--- config.mk ---
export PLATFORM = asap7
export DESIGN_NAME = lc_sweep_ctrl
export DESIGN_NICKNAME = d
export VERILOG_FILES = /design/src/rtl/lc_sweep_ctrl.sv
export SDC_FILE = /design/constraint.sdc
export NUM_CORES = 1
export LEC_CHECK = 0
export BUFFER_PORTS_ARGS = -buffer_cell BUFx3_ASAP7_75t_R
export CAP_MARGIN = 30
export CORE_MARGIN = 2.5
export CORE_UTILIZATION = 50
export CORNER = BC
export DETAILED_ROUTE_END_ITERATION = 16
export GPL_TIMING_DRIVEN = 0
export PLACE_DENSITY = 0.75
export SLEW_MARGIN = 20
export SYNTH_ARGS = -nofsm -noshare
export SYNTH_HDL_FRONTEND = slang
export SYNTH_SLANG_ARGS = --single-unit
export TNS_END_PERCENT = 50
--- constraint.sdc ---
# times in ps, capacitances in fF
create_clock -name clk -period 594 [get_ports clk]
set_input_delay 59.4 -clock clk [delete_from_list [all_inputs] [get_ports clk]]
set_output_delay 59.4 -clock clk [all_outputs]
set_load 10 [all_outputs]
--- src/rtl/lc_sweep_ctrl.sv ---
// Truth-table sweep sequencer: drives every input vector, waits a settle time,
// samples the circuit outputs and checks them against a golden table.
module lc_sweep_ctrl #(
    parameter int N_IN   = 2,
    parameter int N_OUT  = 3,
    parameter int SETTLE = 2
) (
    input  logic                           clk,
    input  logic                           rst_n,
    input  logic                           start,
    input  logic                           abort,
    input  logic [N_OUT*(2**N_IN)-1:0]     expect_vec,
    input  logic [N_OUT-1:0]               dut_out,
    output logic [N_IN-1:0]                dut_in,
    output logic                           busy,
    output logic                           cap_valid,
    output logic [N_IN-1:0]                cap_idx,
    output logic [N_OUT-1:0]               cap_data,
    output logic                           cap_match,
    output logic                           done,
    output logic                           pass,
    output logic [N_IN:0]                  fail_count,
    output logic [N_IN-1:0]                first_fail_idx
);

    // state  | meaning
    // IDLE   | waiting for start, results held
    // DRIVE  | current vector presented on dut_in
    // WAIT   | settle counter running down to zero
    // SAMPLE | compare dut_out against golden entry, advance or finish
    // FINISH | done pulse, final cap_valid, pass valid
    typedef enum logic [2:0] {
        IDLE   = 3'd0,
        DRIVE  = 3'd1,
        WAIT   = 3'd2,
        SAMPLE = 3'd3,
        FINISH = 3'd4
    } state_t;

    localparam int              NVEC      = 2**N_IN;
    localparam logic [N_IN-1:0] LAST_IDX  = N_IN'(NVEC - 1);
    localparam logic [3:0]      SETTLE_LD = 4'(SETTLE - 1);

    state_t              state_q, state_d;
    logic [N_IN-1:0]     idx_q, idx_d;
    logic [3:0]          cnt_q, cnt_d;
    logic                busy_q, busy_d;
    logic                cap_valid_q, cap_valid_d;
    logic [N_IN-1:0]     cap_idx_q, cap_idx_d;
    logic [N_OUT-1:0]    cap_data_q, cap_data_d;
    logic                cap_match_q, cap_match_d;
    logic                done_q, done_d;
    logic                pass_q, pass_d;
    logic [N_IN:0]       fail_count_q, fail_count_d;
    logic [N_IN-1:0]     first_fail_q, first_fail_d;
    logic [N_OUT-1:0]    exp_entry;
    logic                hit;

    always_comb begin
        exp_entry    = expect_vec[int'(idx_q)*N_OUT +: N_OUT];
        hit          = (dut_out == exp_entry);
        state_d      = state_q;
        idx_d        = idx_q;
        cnt_d        = cnt_q;
        busy_d       = busy_q;
        cap_valid_d  = 1'b0;
        cap_idx_d    = cap_idx_q;
        cap_data_d   = cap_data_q;
        cap_match_d  = cap_match_q;
        done_d       = 1'b0;
        pass_d       = pass_q;
        fail_count_d = fail_count_q;
        first_fail_d = first_fail_q;

        // Abort preempts everything, including a capture pending in SAMPLE.
        if (state_q != IDLE && abort) begin
            state_d = IDLE;
            idx_d   = '0;
            busy_d  = 1'b0;
        end else begin
            case (state_q)
                IDLE: begin
                    if (start && !abort) begin
                        state_d      = DRIVE;
                        idx_d        = '0;
                        busy_d       = 1'b1;
                        fail_count_d = '0;
                        first_fail_d = '0;
                        pass_d       = 1'b0;
                    end
                end
                DRIVE: begin
                    state_d = WAIT;
                    cnt_d   = SETTLE_LD;
                end
                WAIT: begin
                    if (cnt_q == 4'd0) begin
                        state_d = SAMPLE;
                    end else begin
                        cnt_d = cnt_q - 4'd1;
                    end
                end
                SAMPLE: begin
                    cap_valid_d = 1'b1;
                    cap_idx_d   = idx_q;
                    cap_data_d  = dut_out;
                    cap_match_d = hit;
                    if (!hit) begin
                        fail_count_d = fail_count_q + (N_IN+1)'(1);
                        if (fail_count_q == '0) begin
                            first_fail_d = idx_q;
                        end
                    end
                    if (idx_q == LAST_IDX) begin
                        state_d = FINISH;
                        done_d  = 1'b1;
                        pass_d  = (fail_count_d == '0);
                    end else begin
                        state_d = DRIVE;
                        idx_d   = idx_q + N_IN'(1);
                    end
                end
                FINISH: begin
                    state_d = IDLE;
                    busy_d  = 1'b0;
                end
                default: begin
                    state_d = IDLE;
                    idx_d   = '0;
                    busy_d  = 1'b0;
                end
            endcase
        end
    end

    always_ff @(posedge clk or negedge rst_n) begin
        if (!rst_n) begin
            state_q      <= IDLE;
            idx_q        <= '0;
            cnt_q        <= '0;
            busy_q       <= 1'b0;
            cap_valid_q  <= 1'b0;
            cap_idx_q    <= '0;
            cap_data_q   <= '0;
            cap_match_q  <= 1'b0;
            done_q       <= 1'b0;
            pass_q       <= 1'b0;
            fail_count_q <= '0;
            first_fail_q <= '0;
        end else begin
            state_q      <= state_d;
            idx_q        <= idx_d;
            cnt_q        <= cnt_d;
            busy_q       <= busy_d;
            cap_valid_q  <= cap_valid_d;
            cap_idx_q    <= cap_idx_d;
            cap_data_q   <= cap_data_d;
            cap_match_q  <= cap_match_d;
            done_q       <= done_d;
            pass_q       <= pass_d;
            fail_count_q <= fail_count_d;
            first_fail_q <= first_fail_d;
        end
    end

    assign dut_in         = idx_q;
    assign busy           = busy_q;
    assign cap_valid      = cap_valid_q;
    assign cap_idx        = cap_idx_q;
    assign cap_data       = cap_data_q;
    assign cap_match      = cap_match_q;
    assign done           = done_q;
    assign pass           = pass_q;
    assign fail_count     = fail_count_q;
    assign first_fail_idx = first_fail_q;

endmodule

**Yosys cells after proc, flatten, opt, wreduce, memory -nomap -nowiden**

Index checks and enable logic that the tools add are counted.
Widths: inputs -> output; s select.

- Output and inout bits: 17
- Register bits: 24
- Input bits: 19
- Word-level logic and storage cells: 84

- Equality and inequality tests: 16
- Bitwise operators: 1
- Reductions and logical operators: 20
- Shifts and indexed selects: 1
- $mul: 1
- Add/subtract/negate cells: 3
- Multiplexer cells: 30

Operators with widths:

| operator | number |
|---|---|
| $mux 3 | 8 |
| $pmux 3 s4 | 1 |
| $shiftx 12x5->3 | 1 |
| $mux 2 | 5 |
| $ne 2x2->1 const B | 5 |
| $logic_not 3->1 | 3 |
| $mux 1 | 9 |
| $ne 3x3->1 const B | 3 |
| $reduce_and 3->1 | 3 |
| $pmux 4 s2 | 1 |
| $eq 3x2->1 const B | 2 |
| $pmux 2 s3 | 1 |
| $pmux 3 s2 | 1 |
| $reduce_and 2->1 | 3 |
| $reduce_or 3->1 | 2 |
| $reduce_and 5->1 | 1 |
| $logic_not 4->1 | 1 |
| $mul 2x2->4 const B | 1 |
| $mux 4 | 1 |
| $ne 2x1->1 const B | 2 |
| $pmux 1 s2 | 2 |
| $pmux 2 s2 | 1 |
| $reduce_and 4->1 | 1 |
| $reduce_bool 2->1 | 2 |
| 11 further kinds | 12 |

**Longest topological paths before layout**

- Depth after elaboration: 9
- Mapped depth: 10
- Gate-level depth less buffers: 8

**Worst setup path before layout**

No wires, ideal clock.

- Kind: reg2reg
- Start: register idx_q[1], in the netlist dut_in[1]
- End: register pass_q, in the netlist pass
- Setup slack: 367.1 ps
- Buffers on the path: 2
- Data required time: 579.4 ps
- Setup time: 14.6 ps
- Stages on the path, launching flop included: 10
- Data arrival time: 212.3 ps
- Cells stage by stage: DFFASRHQNx1 > BUFx6f > INVx2 > OAI21x1 > AO21x2 > XNOR2x1 > OR3x2 > BUFx6f > AND4x1 > OR2x2

- Cells in the longest elaborated chain, start to end: 9

RTL lines:

| item | RTL line | text |
|---|---|---|
| from (decl) | 45 | `logic [N_IN-1:0] idx_q, idx_d;` |
| from (signal assigned) | 152 | `idx_q <= idx_d;` |
| $mul 2x2->4 | 60 | `exp_entry = expect_vec[int'(idx_q)*N_OUT +: N_OUT];` |
| $shiftx 12x5->3 | 60 |  |
| $eq 3x3->1 | 61 | `hit = (dut_out == exp_entry);` |
| $mux 3 | 108 | `if (!hit) begin` |
| $mux 3 | 81 | `case (state_q)` |
| $mux 3 | 76 | `if (state_q != IDLE && abort) begin` |
| $logic_not 3->1 | 117 | `pass_d = (fail_count_d == '0);` |
| $mux 1 | 114 | `if (idx_q == LAST_IDX) begin` |
| $pmux 1 s2 | 81 |  |
| to (signal assigned) | 160 | `pass_q <= pass_d;` |
| to (decl) | 53 | `logic pass_q, pass_d;` |

Parallel ways exist; a longest one is shown, timed or not. The select of a mux whose other input is x is not followed.
A chain may end at the register's enable or synchronous reset.

**Worst setup path after layout**

- Start: register idx_q[1], in the netlist dut_in[1]
- End: register fail_count_q[0], in the netlist fail_count[0]

- Cells in the longest elaborated chain, start to end: 7

RTL lines:

| item | RTL line | text |
|---|---|---|
| $mul 2x2->4 | 60 |  |
| $shiftx 12x5->3 | 60 |  |
| $eq 3x3->1 | 61 |  |
| $mux 3 | 108 |  |
| $mux 3 | 81 |  |
| $mux 3 | 76 |  |
| $pmux 3 s2 | 81 |  |
| to (signal assigned) | 161 | `fail_count_q <= fail_count_d;` |
| to (decl) | 54 | `logic [N_IN:0] fail_count_q, fail_count_d;` |

No other way between the ends. The select of a mux whose other input is x is not followed.

==> results.py <==
metrics = {
    "place": {
        "gp_congestion": 0.493,
        "placed_cells": 270,
        "pre_cts_ws_ps": 370,
        "hpwlAfterDp_um": 380,
        "numPortBuffers": 34,
    },
    "sta": {
        "timing.fmax_mhz": 4380,
        "worstMarginPinSlew_ps": 65.6,
        "fin_ws_ps": 366,
        "setup_viol": 0,
        "final_max_slew_viol_count": 0,
        "skew_ps": 2.81,
        "finalCritPeriodShare": 0.385,
        "max_slew_margin": 0.795,
        "finalHoldViolCount": 0,
        "period_needed_ps": 228,
        "finalSetupTns_ps": 0,
        "rsz0062_at_grt": "no",
    },
    "min_path": {
        "hp-class": "in2async",
    },
    "critical_path": {
        "crit_type": "reg2reg",
        "cp.required_ps": 618,
        "arrival_ps": 252,
        "cp_max_fo": 10,
        "crit_path_end_kind": "flop",
        "crit_start": "dut_in[1]",
        "r2r-start": "dut_in[1]",
        "start_kind": "flop",
    },
    "synth": {
        "ys.warnings.count": 1,
        "yosysTopAreaCell": "DFFASRHQNx1",
        "synth_area_leaders": "DFFASRHQNx1 (41%), AO21x1 (5.5%), INVx1 (5.1%)",
        "syn-mean-instance-area_um2": 0.132,
        "yosysTopAreaCellShare": 0.412,
        "ys_types": 32,
        "syn_area_um2": 22.1,
        "yosys-top-cells-count": "INVx1 (26), DFFASRHQNx1 (24), AO21x1 (14)",
        "synthArstFlopShare": 1.00,
        "yosysMostFrequentCell": "INVx1",
        "synth-seq-cells": 24,
        "yosysSeqAreaShare": 0.412,
        "synthCells": 167,
        "ys.flop_type": "DFFASRHQNx1",
    },
    "power": {
        "p_leak_nw": 15.3,
        "power_density_mw_per_mm2": 8330,
        "ir_drop_uv": 2260,
        "p_total_mw": 0.232,
    },
    "floorplan": {
        "initial_core_util": 0.540,
        "placementRows": 23,
        "fp.dieH_um": 11.6,
        "boundaryPins": 36,
        "core_area_um2": 40.9,
        "die_x_um": 11.6,
        "dieArea_um2": 136,
    },
    "final_layout": {
        "drive_above_1_share": 0.382,
        "area_delta_synth_final_pct": 25.9,
        "n_antenna_cell": 0,
        "layout.nets": 248,
        "instances_no_fill": 274,
    },
    "outcome": {
        "status": "finished, final reports clean",
    },
    "global_routing": {
        "grt_max_degree": 25,
        "grtUsageTotal": 0.0411,
        "gr-total-overflow": 0,
        "grt_pass1_vias": 1511,
        "grt_pass1_wl_um": 735,
    },
    "clock_tree": {
        "clk_latency_ps": 36,
        "cts_sinks": 24,
        "cts_buffers": 3,
        "cts_root_buf": "BUFx2",
        "cts_htree_levels": 1,
        "cts_setup_buffers": 0,
        "cts_tree": "done",
        "clk_pin_slew_ps": 29,
        "cts_resized": 0,
        "cts_buffer_depth": 2,
        "postCtsHoldBufs": 0,
    },
    "detailed_routing": {
        "dr_wl_m4_um": 63,
        "wl_m3_um": 207,
        "drc": 0,
        "drt_pass1_iterations": 2,
        "drt-m2-wl_um": 162,
        "drtIter0Drc": 22,
        "ant_nets": 0,
        "via_count": 1583,
        "wl_per_cell_um": 1.66,
        "vias_per_cell": 5.78,
        "routed_wirelength_um": 456,
    },
    "job": {
        "max-cap-violations": 0,
    },
}
==> final timing paths <==
path	slack, ps	end	cells past startpoint
hold reg to reg	40	cnt_q[3]	1
max in group asynchronous	552	cap_idx[1]	1
setup reg to reg	366	fail_count[0]	9
hold / removal	20	cap_data[2]	1
min in group clk	40	cnt_q[3]	1
setup / recovery	366	fail_count[0]	9
==> power breakdown <==
group | switching, mW | total, mW | internal, mW
logic | 0.0761 | 0.124 | 0.0483
clock network | 0.0181 | 0.0326 | 0.0145
registers | 0.00888 | 0.0747 | 0.0658
==> final cells by class <==
class / instances / area, um^2
Fill cell: 234 / 13.1
Multi-Input combinational cell: 100 / 10.2
Sequential cell: 24 / 9.10
Timing Repair Buffer: 34 / 2.97
Inverter: 30 / 1.47
Tap cell: 46 / 1.34
Buffer: 12 / 1.24
Tie cell: 24 / 1.05
Clock buffer: 4 / 0.394
==> cell usage in the layout, fill, tap and decap left out, drive strengths merged, types with 2 or more instances in the layout <==
cell,n
OR2,7
OA21,10
NAND2,7
INV,30
DFFASRHQN,24
AO21,15
AOI21,4
OA211,3
XNOR2,3
BUF,50
TIEHI,24
AOI211,3
AND4,6
AND2,5
OAI21,6
OR3,11
OR5,2
NOR2,8
AND3,7
==> through the flow <==
stage / utilization / instance area [um^2] / hold slack (ps)
5_1_grt: 0.680 / 27.8 / 18.6
3_5_place_dp: 0.670 / 27.4 / 40.2
3_3_place_gp: 0.670 / 27.4 / 40.3
6_report: 0.680 / 27.8 / 19.7
2_1_floorplan: - / 23.1 / 38.1
4_1_cts: 0.680 / 27.8 / 23.5
==> routing by layer <==
metal | share of wire | track usage | up-vias
M7 | 0 | 0 | -
M6 | 0 | 0 | 0
M5 | 0.048 | 0.0150 | 0
M4 | 0.14 | 0.0282 | 16
M3 | 0.45 | 0.0761 | 80
M2 | 0.36 | 0.0826 | 849
M1 | - | - | 638
==> registers in the layout, summed over array words and instances, names as in the netlist, 2 cells and up <==
register and count:
cap_data 3, cap_idx 2, cnt_q 4, dut_in 2, fail_count 3, first_fail_idx 2, state_q 3
==> critical path, cell delays in order (launching register included) <==
cell and delay [ps]:
DFFASRHQNx1 60, BUFx6f 24, INVx2 16, OAI21x1 8, AO21x2 19, XNOR2x1 14
OR3x2 28, BUFx6f 18, NOR2x1 10, OA21x2 17
==> logic make-up after synthesis <==
group                  after synthesis  synth area share
AND/OR/NAND/NOR                     54             0.228
XOR/XNOR                             4            0.0310
AO/OA/AOI/OAI                       42             0.205
other                                1           0.00198
flip-flops                          24             0.412
buffers and inverters               42             0.123
No activity file was read; power rests on OpenSTA's default activity.
